### config.mk
export PLATFORM = ihp-sg13g2
export DESIGN_NAME = instruction_fetch_unit
export DESIGN_NICKNAME = d
export VERILOG_FILES = /design/src/rtl/instruction_fetch_unit.sv
export SDC_FILE = /design/constraint.sdc
export NUM_CORES = 1
export LEC_CHECK = 0
export BUFFER_PORTS_ARGS = -buffer_cell sg13g2_buf_2
export CAP_MARGIN = 20
export CORE_MARGIN = 20
export CORE_UTILIZATION = 30
export CTS_BUF_LIST = sg13g2_buf_4 sg13g2_buf_8
export CTS_CLUSTER_SIZE = 5
export DETAILED_ROUTE_END_ITERATION = 12
export PLACE_DENSITY = 0.55
export SETUP_SLACK_MARGIN = 0.5
export SYNTH_ARGS = -nofsm -noshare
export SYNTH_HDL_FRONTEND = slang
export SYNTH_SLANG_ARGS = --single-unit
### constraint.sdc
create_clock -name clk -period 2.1 [get_ports clk]
set_input_delay 0.63 -clock clk [delete_from_list [all_inputs] [get_ports clk]]
set_output_delay 0.63 -clock clk [all_outputs]
set_load 0.005 [all_outputs]
### src/rtl/instruction_fetch_unit.sv
`default_nettype none
// ============================================================================
// Module   : instruction_fetch_unit
// Purpose  : Fetch PC owner with an in-order prefetch FIFO feeding decode.
//            Optional misaligned-redirect trap: IFU_MISALIGN_TRAP_EN.
// Revision : 1.0 - initial release
// ============================================================================
module instruction_fetch_unit #(
  parameter logic [31:0] RESET_PC   = 32'h0000_0000,
  parameter int          FIFO_DEPTH = 4
) (
  input  logic        clk,
  input  logic        rst_n,
  output logic [31:0] imem_addr,
  input  logic [31:0] imem_rdata,
  input  logic        redirect_valid,
  input  logic [31:0] redirect_pc,
  output logic        out_valid,
  input  logic        out_ready,
  output logic [31:0] out_instr,
  output logic [31:0] out_pc,
  output logic        fetch_fault
);

  localparam int              PTR_W   = $clog2(FIFO_DEPTH);
  localparam int              CNT_W   = PTR_W + 1;
  localparam logic [CNT_W-1:0] DEPTH_C = CNT_W'(FIFO_DEPTH);
  localparam logic [31:0]      NOP     = 32'h0000_0013;

  logic [31:0]      fetch_pc;
  logic [31:0]      pc_mem    [FIFO_DEPTH];
  logic [31:0]      instr_mem [FIFO_DEPTH];
  logic [PTR_W-1:0] rd_ptr;
  logic [PTR_W-1:0] wr_ptr;
  logic [CNT_W-1:0] count;
  logic             full;
  logic             pop;
  logic             push;
  logic             fault_halt;
  logic [31:0]      redirect_target;

`ifdef IFU_MISALIGN_TRAP_EN
  logic fault_q;

  assign redirect_target = redirect_pc;
  assign fault_halt      = fault_q;
  assign fetch_fault     = fault_q;

  // Sticky until an aligned redirect; a misaligned one (re)arms it.
  always_ff @(posedge clk) begin
    if (!rst_n) begin
      fault_q <= 1'b0;
    end else if (redirect_valid) begin
      fault_q <= (redirect_pc[1:0] != 2'b00);
    end
  end
`else
  assign redirect_target = redirect_pc & 32'hFFFF_FFFC;
  assign fault_halt      = 1'b0;
  assign fetch_fault     = 1'b0;
`endif

  assign full      = (count == DEPTH_C);
  assign out_valid = (count != '0);
  assign pop       = out_valid & out_ready;
  assign push      = ~redirect_valid & ~fault_halt & (~full | pop);
  assign imem_addr = fetch_pc;
  assign out_instr = out_valid ? instr_mem[rd_ptr] : NOP;
  assign out_pc    = out_valid ? pc_mem[rd_ptr]    : 32'h0;

  always_ff @(posedge clk) begin
    if (!rst_n) begin
      fetch_pc <= RESET_PC;
      rd_ptr   <= '0;
      wr_ptr   <= '0;
      count    <= '0;
    end else if (redirect_valid) begin
      fetch_pc <= redirect_target;
      rd_ptr   <= '0;
      wr_ptr   <= '0;
      count    <= '0;
    end else begin
      if (push) begin
        wr_ptr   <= wr_ptr + 1'b1;
        fetch_pc <= fetch_pc + 32'd4;
      end
      if (pop) begin
        rd_ptr <= rd_ptr + 1'b1;
      end
      case ({push, pop})
        2'b10:   count <= count + 1'b1;
        2'b01:   count <= count - 1'b1;
        default: count <= count;
      endcase
    end
  end

  // Storage carries no reset; occupancy alone decides what is valid.
  always_ff @(posedge clk) begin
    if (rst_n && push) begin
      pc_mem[wr_ptr]    <= fetch_pc;
      instr_mem[wr_ptr] <= imem_rdata;
    end
  end

endmodule
`default_nettype wire

### ihp-sg13g2_excerpts/config.mk
# Some lines of ihp-sg13g2/config.mk
# The design's config.mk overrides what is set with ?=.
export DONT_USE_CELLS += \
sg13g2_lgcp_1 \
sg13g2_sighold \
sg13g2_slgcp_1 \
sg13g2_dfrbp_2
export CORE_MARGIN ?= 17.5
export PLACE_DENSITY ?= 0.65
export MIN_ROUTING_LAYER    ?= Metal2
export MAX_ROUTING_LAYER    ?= Metal5
### ihp-sg13g2_excerpts/tech.lef
# Some lines of ihp-sg13g2/lef/sg13g2_tech.lef
LAYER Metal1
  TYPE ROUTING ;
  DIRECTION HORIZONTAL ;
  PITCH 0.42 ;
  WIDTH 0.16 ;
END Metal1
LAYER Metal2
  TYPE ROUTING ;
  DIRECTION VERTICAL ;
  PITCH 0.48 ;
  WIDTH 0.20 ;
END Metal2
LAYER Metal3
  TYPE ROUTING ;
  DIRECTION HORIZONTAL ;
  PITCH 0.42 ;
  WIDTH 0.20 ;
END Metal3
LAYER Metal4
  TYPE ROUTING ;
  DIRECTION VERTICAL ;
  PITCH 0.48 ;
  WIDTH 0.20 ;
END Metal4
LAYER Metal5
  TYPE ROUTING ;
  DIRECTION HORIZONTAL ;
  PITCH 0.42 ;
  WIDTH 0.20 ;
END Metal5
# Some lines of ihp-sg13g2/lef/sg13g2_stdcell.lef
SITE CoreSite
  CLASS CORE ;
  SIZE 0.48 BY 3.78 ;
END CoreSite
### ihp-sg13g2_excerpts/setRC.tcl
# Some lines of ihp-sg13g2/setRC.tcl
# kohm/um and pF/um, for estimates until the routed wires are extracted.
set_layer_rc -layer Metal2 -resistance 2.53519E-03 -capacitance 1.69121E-04
set_layer_rc -layer Metal3 -resistance 1.54329E-03 -capacitance 1.82832E-04
set_layer_rc -layer Metal4 -resistance 6.31424E-04 -capacitance 1.66454E-04
set_layer_rc -layer Metal5 -resistance 6.84051E-04 -capacitance 8.57431E-05
set_wire_rc -signal -resistance 2.07259E-03 -capacitance 1.73072E-04
set_wire_rc -clock -resistance 2.48603E-03 -capacitance 1.44812E-04
### ihp-sg13g2_excerpts/cells.lib
/* Excerpt of the cell library that the flow read, with its values unchanged. Cells: for some kinds
   of gate, the type with the most instances after synthesis (run 1). Some cells of the worst setup
   path after layout (run 1) are included. Some of that path's arcs have their delay table, in full.
   Further tables are examples, with their first few index points only. Other cells, attributes and
   tables are omitted. */
/* ihp-sg13g2/lib/sg13g2_stdcell_typ_1p20V_25C.lib */
library (sg13g2_stdcell_typ_1p20V_25C) {
  delay_model : table_lookup;
  capacitive_load_unit (1,pf);
  leakage_power_unit : "1pW";
  time_unit : "1ns";
  voltage_unit : "1V";
  input_threshold_pct_fall : 50;
  input_threshold_pct_rise : 50;
  nom_temperature : 25;
  nom_voltage : 1.2;
  output_threshold_pct_fall : 50;
  output_threshold_pct_rise : 50;
  slew_lower_threshold_pct_fall : 20;
  slew_lower_threshold_pct_rise : 20;
  slew_upper_threshold_pct_fall : 80;
  slew_upper_threshold_pct_rise : 80;
  operating_conditions (sg13g2_stdcell_typ_1p20V_25C) {
    process : 1;
    temperature : 25;
    voltage : 1.2;
  }
  power_lut_template (POWER_7x7ds1) {
    variable_1 : input_transition_time;
    variable_2 : total_output_net_capacitance;
  }
  lu_table_template (TIMING_DELAY_7x7ds1) {
    variable_1 : input_net_transition;
    variable_2 : total_output_net_capacitance;
  }
  power_lut_template (passive_POWER_7x1ds1) {
    variable_1 : input_transition_time;
  }
  cell (sg13g2_a21oi_1) {
    area : 9.072;
    cell_leakage_power : 114.477;
    pin (Y) {
      direction : "output";
      function : "!((A1*A2)+B1)";
      max_capacitance : 0.3;
    }
    pin (A1) {
      direction : "input";
      capacitance : 0.00301392;
    }
    pin (A2) {
      direction : "input";
      capacitance : 0.00304949;
    }
    pin (B1) {
      direction : "input";
      capacitance : 0.00287829;
    }
  }
  cell (sg13g2_and2_1) {
    area : 9.072;
    cell_leakage_power : 137.61;
    pin (X) {
      direction : "output";
      function : "(A*B)";
      max_capacitance : 0.3;
    }
    pin (A) {
      direction : "input";
      capacitance : 0.00254256;
    }
    pin (B) {
      direction : "input";
      capacitance : 0.00253612;
    }
  }
  cell (sg13g2_buf_1) {
    area : 7.2576;
    cell_leakage_power : 110.317;
    pin (X) {
      direction : "output";
      function : "A";
      max_capacitance : 0.3;
    }
    pin (A) {
      direction : "input";
      capacitance : 0.00226339;
    }
  }
  cell (sg13g2_buf_2) {
    area : 9.072;
    pin (X) {
      direction : "output";
      function : "A";
      max_capacitance : 0.6;
      timing () {
        related_pin : "A";
        timing_sense : positive_unate;
        timing_type : combinational;
        cell_fall (TIMING_DELAY_7x7ds1) {
          index_1 ("0.0186, 0.0966, 0.174, 0.3294, 0.6408, 1.263, 2.5074");
          index_2 ("0.001, 0.0468, 0.078, 0.1296, 0.216, 0.36, 0.6");
          values ( \
            "0.0610477, 0.122568, 0.157706, 0.215185, 0.311077, 0.470558, 0.736255", \
            "0.0973287, 0.160149, 0.195372, 0.252816, 0.348678, 0.508213, 0.773823", \
            "0.121182, 0.185907, 0.221283, 0.278717, 0.374545, 0.533945, 0.799671", \
            "0.154834, 0.224317, 0.259635, 0.317004, 0.4127, 0.572011, 0.837483", \
            "0.200369, 0.278554, 0.314848, 0.371552, 0.466412, 0.625818, 0.890958", \
            "0.25536, 0.348347, 0.386094, 0.442896, 0.537948, 0.696205, 0.961124", \
            "0.323575, 0.436744, 0.478766, 0.539276, 0.635419, 0.794093, 1.05872" \
          );
        }
      }
    }
    pin (A) {
      direction : "input";
      capacitance : 0.00261926;
    }
  }
  cell (sg13g2_dfrbpq_1) {
    area : 48.9888;
    cell_leakage_power : 510.516;
    pin (Q) {
      direction : "output";
      function : "IQ";
      max_capacitance : 0.3;
      timing () {
        related_pin : "CLK";
        timing_sense : non_unate;
        timing_type : rising_edge;
        cell_rise (TIMING_DELAY_7x7ds1) {
          index_1 ("0.0186, 0.0966, 0.174, 0.3294, 0.6408, 1.263, 2.5074");
          index_2 ("0.001, 0.0234, 0.039, 0.0648, 0.108, 0.18, 0.3");
          values ( \
            "0.156312, 0.221556, 0.264872, 0.336742, 0.456284, 0.655461, 0.98727", \
            "0.193883, 0.259702, 0.303134, 0.374646, 0.494267, 0.693571, 1.02603", \
            "0.219552, 0.28525, 0.328671, 0.400172, 0.519756, 0.718981, 1.05283", \
            "0.258003, 0.323679, 0.367198, 0.438686, 0.558207, 0.75734, 1.0894", \
            "0.313349, 0.378983, 0.422406, 0.494019, 0.613563, 0.812697, 1.14462", \
            "0.389671, 0.455303, 0.498808, 0.570266, 0.689911, 0.889149, 1.22102", \
            "0.492522, 0.55849, 0.601935, 0.673454, 0.793027, 0.992345, 1.32417" \
          );
        }
      }
    }
    pin (CLK) {
      direction : "input";
      capacitance : 0.00276968;
      internal_power () {
        rise_power (passive_POWER_7x1ds1) {
          index_1 ("0.0186, 0.0966");
          values ( \
            "0.0110468, 0.0106605" \
          );
        }
      }
    }
    pin (D) {
      direction : "input";
      capacitance : 0.00141962;
    }
    pin (RESET_B) {
      direction : "input";
      capacitance : 0.00508666;
    }
    ff (IQ,IQN) {
      clear : "RESET_B'";
      clocked_on : "CLK";
      next_state : "D";
    }
  }
  cell (sg13g2_mux2_1) {
    area : 18.144;
    cell_leakage_power : 246.339;
    pin (X) {
      direction : "output";
      function : "(!S*A0)+(S*A1)";
      max_capacitance : 0.3;
      internal_power () {
        related_pin : "S";
        rise_power (POWER_7x7ds1) {
          index_1 ("0.0186, 0.0966, 0.174");
          index_2 ("0.001, 0.0234");
          values ( \
            "0.00907677, 0.00945737", \
            "0.00898543, 0.00934673", \
            "0.00895423, 0.00924473" \
          );
        }
      }
    }
    pin (A0) {
      direction : "input";
      capacitance : 0.00278055;
    }
    pin (A1) {
      direction : "input";
      capacitance : 0.00288461;
    }
    pin (S) {
      direction : "input";
      capacitance : 0.00505031;
    }
  }
}
Use of the excerpt's cells after synthesis (run 1)
instances and area
  library cell                   count  area of all instances (sq um)
  dfrbpq_1                       287    14059.8
  mux2_1                         249    4517.9
  and2_1                         66     598.8
  buf_1                          46     333.8
  buf_2                          36     326.6
  a21oi_1                        29     263.1
  types not in the excerpt (30)  255    4519.6
  total                          968    24619.6

Cell delays on the worst setup path of the routed design (run 1)
With extracted wires. A load is pins plus wire; the timer also models wire resistance, so a delay can differ from the table's value at that load.

launch
  kind = register to output
  launch clock arrival = 0.3274 ns

arc by arc
  library cell  arc       edge in and out  input wire delay (ns)  slew at the input (ns)  output load (pF)  arc delay (ns)  output arrival (ns)
  dfrbpq_1      CLK to Q  rise to rise     0.0000                 0.0250                  0.0185            0.2104          0.5378
  buf_8         A to X    rise to rise     0.0001                 0.0828                  0.1020            0.1257          0.6636
  buf_4         A to X    rise to rise     0.0014                 0.0640                  0.0892            0.1666          0.8316
  mux4_1        S0 to X   rise to fall     0.0007                 0.1038                  0.0035            0.2458          1.0781
  and2_1        B to X    fall to fall     0.0000                 0.0397                  0.0126            0.1004          1.1785
  buf_2         A to X    fall to fall     0.0003                 0.0486                  0.0084            0.0850          1.2638

end of the path
  arrival = 1.2640 ns
  required time = 1.4700 ns
  slack = 0.2060 ns

==> results.toml, run 1 <==
[floorplanning]
coreArea_um2 = 81100
io_pins = 166
die_h_um = 326
die_x_um = 326
taps = 0
dieArea_um2 = 107000
start_util_pct = 30.4
rows = 75

[sta]
holdWs_ns = 0.314
period_minus_slack_ns = 1.89
worst_slew_pin_slew_ns = 0.353
drv_slew = 0
finalSetupTns_ns = 0
hold_violations = 0
relSlewSlack_pct = 85.9
rsz0062_at_grt = "true"
finalSetupViolCount = 0
skew_ns = 0.00998
setup_ws_ns = 0.206
fin_crit_sh_pct = 90.2
drv_fanout = 1
max_freq_mhz = 528

[routing]
firstDrtPassIters = 4
wl_per_cell_um = 32.0
ant_nets = 0
detail_route.iter0.violations = 254
wl_um = 49100
remaining_drc_errors = 0
vias = 8432
via_per_inst = 5.49

[worst_setup_path]
crit_chain = "buf_8, buf_4, mux4_1, and2_1, buf_2"
arrival_ns = 1.26
cp-start-kind = "register"
crit_type = "reg -> out"
slowest_stage = "mux4_1"
worstPathMaxFanout = 8
cpPeakStageDelay_ns = 0.25
worstPathRequired_ns = 1.47
rrSetupSlack_ns = 0.61
cp-end-kind = "primary output"

[synth]
synth_cell_types = 36
synth_top_cell_by_area = "dfrbpq_1"
synth.area.top_cells = "dfrbpq_1 (57%), mux2_1 (18%), mux4_1 (9.6%)"
synth_top_area_share_pct = 57.1
syn_avg_cell_area_um2 = 25.4
synth-seq-area-share_pct = 57.1
netlist_instances = 968
ys_ff_latch = 287
yosysWarnings = 1
netlist_area_um2 = 24600
ys.flop_type = "dfrbpq_1"

[cells_and_area]
syn_to_final_growth_pct = 25.1
final_cells = 1536
final-seq-area_um2 = 14100
nets = 1599
n_fill_cell = 4970
diodes = 0
multi_input_area_um2 = 9560
drive_gt1_share_pct = 21.8

[power_and_ir_drop]
peakVddDrop_mv = 5.25
powerDensity_nw_per_um2 = 467
p_leak_nw = 3340

[placed_design]
pre_cts_slack_ns = 0.0259
gp_congestion = 0.495
placed_cells = 1436
hpwl_um = 36400
io_buffer_count = 158

[grt]
grt_max_degree = 17
grt_pass1_wl_um = 72800
grt-ovfl-total = 0
track_usage_pct = 6.04
grt_pass1_vias = 9538
antenna_found_initial = 0

[cts]
clock_sinks = 287
cts_tree = "done"
clock_path_buffers = 3
path_clk_slew_ns = 0.03
cts_root_buf = "buf_8"
numCtsBuffers = 75
htreeDepth = 4
insertion_delay_ns = 0.34

[flow_run]
drv_cap = 0

[run_status]
outcome = "finished, violations left"
violations = "max-fanout violations"

[min_path]
hp-class = "reg -> reg"
[cell usage after synthesis, types with 2 or more instances]
master / n
nand3_1: 19
buf_2: 36
and3_1: 4
nor2_1: 19
nand4_1: 17
buf_1: 46
a21o_1: 2
nor4_2: 2
a21oi_2: 4
xor2_1: 25
a21oi_1: 29
nand2_1: 22
inv_1: 4
nor2b_1: 4
or4_1: 2
mux2_2: 4
nand2b_1: 3
nand3b_1: 2
mux2_1: 249
buf_4: 15
xnor2_1: 4
mux4_1: 62
o21ai_1: 24
buf_8: 3
and2_1: 66
dfrbpq_1: 287
or2_1: 5
[layout make-up]
cell class / count / share of cell area, %
sequential: 287 / 45.7
multi-input combinational: 574 / 31.1
timing repair buffer: 297 / 10.0
tie: 292 / 6.88
clock buffer: 82 / 6.28
inverter: 4 / 0.0884
[flip-flops by register name (all words and copies together), names as in the netlist, named ones only]
| register | flops |
|---|---|
| instr_mem | 128 |
| pc_mem | 120 |
| imem_addr | 30 |
| count | 3 |
| rd_ptr | 2 |
| wr_ptr | 2 |
[layer usage]
metal | vias to the layer above | share of wire (%) | routed length, um | GRT usage, %
Metal2 | 3782 | 55 | 27100 | 14.7
Metal5 | - | 0 | 0 | 0
Metal4 | 0 | 0.32 | 159 | 0
Metal1 | 4618 | - | - | -
Metal3 | 32 | 44 | 21800 | 9.97
[kinds of logic after synthesis]
group / synth area share, %
mux: 28.3
flops: 57.1
simple gates: 6.39
buf+inv: 4.13
compound gates: 2.34
xor+xnor: 1.71
other cells: 0.0590
[per-stage QoR]
| step | power (mW) | utilization [%] | instance area (um2) |
|---|---|---|---|
| floorplan | 9.52 | - | 27100 |
| global placement | 9.87 | 34.8 | 28300 |
| detailed placement | 9.90 | 34.8 | 28300 |
| CTS | 14.5 | 37.8 | 30600 |
| global route | 14.9 | 38.0 | 30800 |
| finish | 14.4 | 38.0 | 30800 |
[worst max-delay path: cells and delay by family (launching register included)]
family | cells | cell delay, ns
AND/OR/NAND/NOR | 1 | 0.10
multiplexers | 1 | 0.25
flip-flops | 1 | 0.21
buffers and inverters | 3 | 0.39
[power by group]
group	internal (mW)	switching, mW
registers	8.40	0.263
logic	0.757	0.441
clock network	2.86	1.68
[layout by cell type, fill, tap and decap left out, drive strengths merged, types with 3 or more instances in the layout]
cell type	Yosys	layout
inv	4	4
xnor2	4	4
nor2	20	20
and2	66	66
nand3	19	19
or2	5	5
nand2	22	22
xor2	25	25
dfrbpq	287	287
mux2	253	253
o21ai	24	24
a21oi	33	33
buf	101	379
tielo	1	5
tiehi	1	287
nor2b	4	4
nand2b	3	3
nor4	3	3
mux4	62	62
and3	4	4
nand4	17	17
[what timing repair did]
action,4_1_cts,5_1_grt
setup buffers,11,7
pin swaps,5,5
setup endpoints to repair,92,203
hold buffers,0,0
gates resized for setup,58,21
endpoints found under the hold margin,0,0
[worst paths after layout]
kind / startpoint / depth (start not counted) / endpoint
min reg2reg: instr_mem[3][4] / 1 / instr_mem[3][4]
min: instr_mem[3][4] / 1 / instr_mem[3][4]
max: register / 5 / out_instr[22]
max reg2reg: imem_addr[5] / 6 / imem_addr[22]
Note: power is estimated with default switching activity, not from simulation.
==> inputs of run 2 (changes only) <==
Settings changed: GPL_TIMING_DRIVEN set to 0.
==> results.toml, run 2 (synthesis results as in run 1) <==
[run_status]
outcome = "finished, violations left"
violations = "max-fanout violations"

[placed_design]
io_buffer_count = 155
hpwl_um = 40200
gp_congestion = 0.494
pre_cts_slack_ns = -0.299

[routing]
wl_um = 53600
detail_route.iter0.violations = 261
firstDrtPassIters = 4
wl_metal3_um = 24200
wl_metal2_um = 29100
vias = 8820
wl_per_cell_um = 33.8
via_per_inst = 5.55
ant_nets = 0
route.metal4.wl_um = 341
remaining_drc_errors = 0

[floorplanning]
coreArea_um2 = 81100
die_h_um = 326
die_x_um = 326
rows = 75
io_pins = 166
taps = 0
start_util_pct = 30.4
dieArea_um2 = 107000

[cts]
holdBufCountCts = 0
path_clk_slew_ns = 0.03
clock_sinks = 287
cts_root_buf = "buf_8"
cts_tree = "done"
numCtsBuffers = 75
htreeDepth = 4
insertion_delay_ns = 0.33
clock_path_buffers = 3

[cells_and_area]
layout.cells.most_common = "tiehi"
diodes = 0
layout_common_cells = "tiehi (287), dfrbpq_1 (286), mux2_1 (249)"
n_fill_cell = 4848
largest_reg_flops = 128
nets = 1652
drive_gt1_share_pct = 25.0
regMostFlops = "instr_mem"
syn_to_final_growth_pct = 30.8
finalCoreUtilization_pct = 39.7

[sta]
max_freq_mhz = 506
drv_fanout = 1
drv_slew = 0
setup_ws_ns = 0.124
hold_violations = 0
relSlewSlack_pct = 88.8
skew_ns = 0.00701
rsz0062_at_grt = "true"
worst_slew_pin_slew_ns = 0.281
fin_crit_sh_pct = 94.1
holdWs_ns = 0.314
finalSetupViolCount = 0
period_minus_slack_ns = 1.98

[worst_setup_path]
cp-end-kind = "primary output"
worstPathMaxFanout = 8
crit_type = "reg -> out"
cp-start-kind = "register"
worstPathRequired_ns = 1.47
arrival_ns = 1.35
critPathLaunch = "count[1]"
regToRegStartpoint = "count[0]"

[power_and_ir_drop]
p_leak_nw = 3290
peakVddDrop_mv = 4.49
powerDensity_nw_per_um2 = 451

[grt]
grt-ovfl-total = 0
track_usage_pct = 6.54
grt_pass1_wl_um = 78100
grt_pass1_vias = 9742
antenna_found_initial = 0
grt_max_degree = 17

[min_path]
hp-class = "reg -> reg"
holdCritStartpoint = "instr_mem[2][21]"

[flow_run]
drv_cap = 0
[run 2: cell types whose count changed in the layout (fill, tap and decap cells not counted), sizes merged]
cell / previous run / this run
buf: 379 / 432
[run 2: layout make-up]
class	count	area (um2)	share of cell area [%]
sequential	287	14100	43.7
timing repair buffer	249	2780	8.64
inverter	4	50.8	0.158
buffer	101	1690	5.23
multi-input combinational	574	9570	29.7
clock buffer	82	1930	6.01
tie	292	2120	6.58
[run 2: path summary, 6_finish.rpt]
check                          end  slack (ns)  cells after the start
setup / recovery        out_pc[14]        0.12                     10
hold / removal    instr_mem[2][21]        0.31                      1
setup reg to reg     pc_mem[0][14]        0.50                     11
hold reg to reg   instr_mem[2][21]        0.31                      1
[run 2: through the flow]
stage / setup TNS (ns) / power (mW) / area [um2] / cells
floorplan: 0 / 9.52 / 27100 / 1258
global placement: -7.44 / 9.90 / 28500 / 1413
detailed placement: -18.64 / 9.95 / 29000 / 1473
CTS: 0 / 14.6 / 31800 / 1581
global route: 0 / 15.0 / 32200 / 1589
finish: 0 / 14.5 / 32200 / 1589
[run 2: where the power goes]
part | switching (mW) | internal, mW
Clock | 1.68 | 2.86
Sequential | 0.250 | 8.40
Combinational | 0.491 | 0.847
Total | 2.42 | 12.1
[run 2: layer usage]
layer | up-vias | global-route usage, % | share of wire (%)
Metal1 | 4731 | - | -
Metal2 | 4042 | 15.9 | 54
Metal3 | 47 | 10.7 | 45
Metal4 | 0 | 0 | 0.64
Metal5 | - | 0 | 0
[run 2: timing repair]
action,in CTS,in global routing
gates resized for setup,143,40
setup buffers,26,8
pin swaps,14,7
setup endpoints to repair,272,249
[run 2: critical path, stage by stage (launching register included)]
cell and delay [ns]:
dfrbpq_2 0.18, buf_8 0.07, or2_1 0.12, buf_8 0.08, nor2_2 0.07, buf_8 0.10, inv_16 0.04, buf_8 0.08
buf_16 0.08, and2_2 0.11, buf_8 0.08
==> inputs of run 3 (changes only) <==
==> constraint.sdc (replaced) <==
create_clock -name clk -period 2.2 [get_ports clk]
set_input_delay 0.66 -clock clk [delete_from_list [all_inputs] [get_ports clk]]
set_output_delay 0.66 -clock clk [all_outputs]
set_load 0.1 [all_outputs]
==> results.toml, run 3 (synthesis results as in run 1) <==
[cells_and_area]
diodes = 0
largest_reg_flops = 128
syn_to_final_growth_pct = 35.5
finalInstanceArea_um2 = 33400
layout_common_cells = "tiehi (287), dfrbpq_1 (286), mux2_1 (249)"
nets = 1642
drive_gt1_share_pct = 28.5
layout.cells.most_common = "tiehi"
final_cells = 1579
regMostFlops = "instr_mem"
n_fill_cell = 4752

[sta]
relSlewSlack_pct = 86.8
worst_slew_pin_slew_ns = 0.332
finalSetupViolCount = 0
rsz0062_at_grt = "true"
drv_slew = 0
skew_ns = 0.0122
period_minus_slack_ns = 2.07
max_freq_mhz = 482
fin_crit_sh_pct = 94.3
holdWs_ns = 0.314
drv_fanout = 1
hold_violations = 0

[min_path]
holdPathStages = 1
hp-class = "reg -> reg"
holdCritStartpoint = "pc_mem[1][16]"
min_to = "pc_mem[1][16]"

[grt]
antenna_found_initial = 0
grt-ovfl-total = 0
grt_pass1_wl_um = 79000
track_usage_pct = 6.69
grt_pass1_vias = 9790
grt_max_degree = 17

[routing]
via_per_inst = 5.60
firstDrtPassIters = 4
wl_um = 54900
detail_route.iter0.violations = 301
wl_metal2_um = 29500
wl_metal3_um = 25100
ant_nets = 0
remaining_drc_errors = 0
route.metal4.wl_um = 372
vias = 8841
wl_per_cell_um = 34.8

[floorplanning]
dieArea_um2 = 107000
coreArea_um2 = 81100
die_h_um = 326
taps = 0
start_util_pct = 30.4
io_pins = 166
die_x_um = 326
rows = 75

[cts]
clock_sinks = 287
htreeDepth = 4
insertion_delay_ns = 0.34
cts_tree = "done"
clock_path_buffers = 3
path_clk_slew_ns = 0.03
cts_root_buf = "buf_8"
numCtsBuffers = 75
holdBufCountCts = 0

[worst_setup_path]
crit_type = "reg -> out"
arrival_ns = 1.41
cpPeakStageDelay_ns = 0.18
slowest_stage = "dfrbpq_1"
worstPathMaxFanout = 8
critPathBufInv = 7
rrSetupSlack_ns = 0.61
crit_path_frequent_cell = "buf_8"
crit_chain = "buf_8, or2_1, buf_8, nor2_2, inv_4, buf_8, buf_16, buf_16, and2_2, buf_8"
cp-start-kind = "register"
regToRegStartpoint = "count[1]"
cp-end-kind = "primary output"
r2r_end = "pc_mem[0][26]"
crit_family = "buffers and inverters"
reg2reg_depth = 11
worstPathRequired_ns = 1.54

[power_and_ir_drop]
powerDensity_nw_per_um2 = 434
peakVddDrop_mv = 6.30
p_leak_nw = 3270

[run_status]
outcome = "finished, violations left"
violations = "max-fanout violations"

[placed_design]
placed_cells = 1473
io_buffer_count = 155
gp_congestion = 0.498
hpwl_um = 41000
dpl-instance-area_um2 = 28800

[flow_run]
drv_cap = 0
-- run 3: cell count changes in the layout (fill, tap and decap cells not counted), sizes merged --
cell | before | now
buf | 432 | 422
-- run 3: cell type report --
cell class	count	area, um2	area share (%)
repair buffers	239	4200	12.6
flip-flops and latches	287	14100	42.2
multi-input cells	574	9660	29.0
tie cells	292	2120	6.35
plain buffers	101	1350	4.06
inverters	4	27.2	0.0816
clock buffers	82	1930	5.80
-- run 3: how the worst max path moves through the flow --
| stage | startpoint | to | slack [ns] | cells past startpoint |
|---|---|---|---|---|
| after floorplan | out_ready | pc_mem[1][5] | 0.49 | 8 |
| after global placement | count[1] | out_instr[11] | -0.19 | 8 |
| after detailed placement | count[1] | out_instr[11] | -0.33 | 9 |
| after CTS | count[1] | out_instr[27] | 0.04 | 9 |
| after global routing | count[1] | out_pc[23] | -0.01 | 10 |
| final | count[1] | out_pc[30] | 0.13 | 10 |
-- run 3: routing by layer --
metal,GRT usage (%),share of wire (%),vias to the layer above
Metal5,0,0,-
Metal1,-,-,4712
Metal4,0,0.68,0
Metal3,11.2,46,68
Metal2,16.0,54,4061
-- run 3: through the flow --
stage	power, mW	setup WS, ns	setup TNS (ns)	utilization, %
after floorplan	9.48	0.489	0	-
after global placement	9.86	-0.195	-8.27	34.9
after detailed placement	9.90	-0.329	-22.66	35.4
after CTS	14.5	0.0385	0	40.0
after global routing	14.9	-0.0148	-0.0343	41.1
final	14.5	0.125	0	41.1
-- run 3: power by group --
group | total, mW | internal, mW | switching [mW]
registers | 8.25 | 8.02 | 0.239
logic | 1.86 | 0.966 | 0.889
clock network | 4.35 | 2.73 | 1.62
-- run 3: worst reg2reg max path, delay by kind of cell (launching register included) --
family                 cells  stage delay, ns
and+or+nand+nor            3            0.28
buffers and inverters      7            0.82
muxes                      1            0.18
DFF                        1            0.18
-- run 3: repair_timing --
action / 4_1_cts / 5_1_grt
setup endpoints to repair: 256 / 237
pin swaps: 8 / 9
gates resized for setup: 252 / 50
setup buffers: 10 / 14
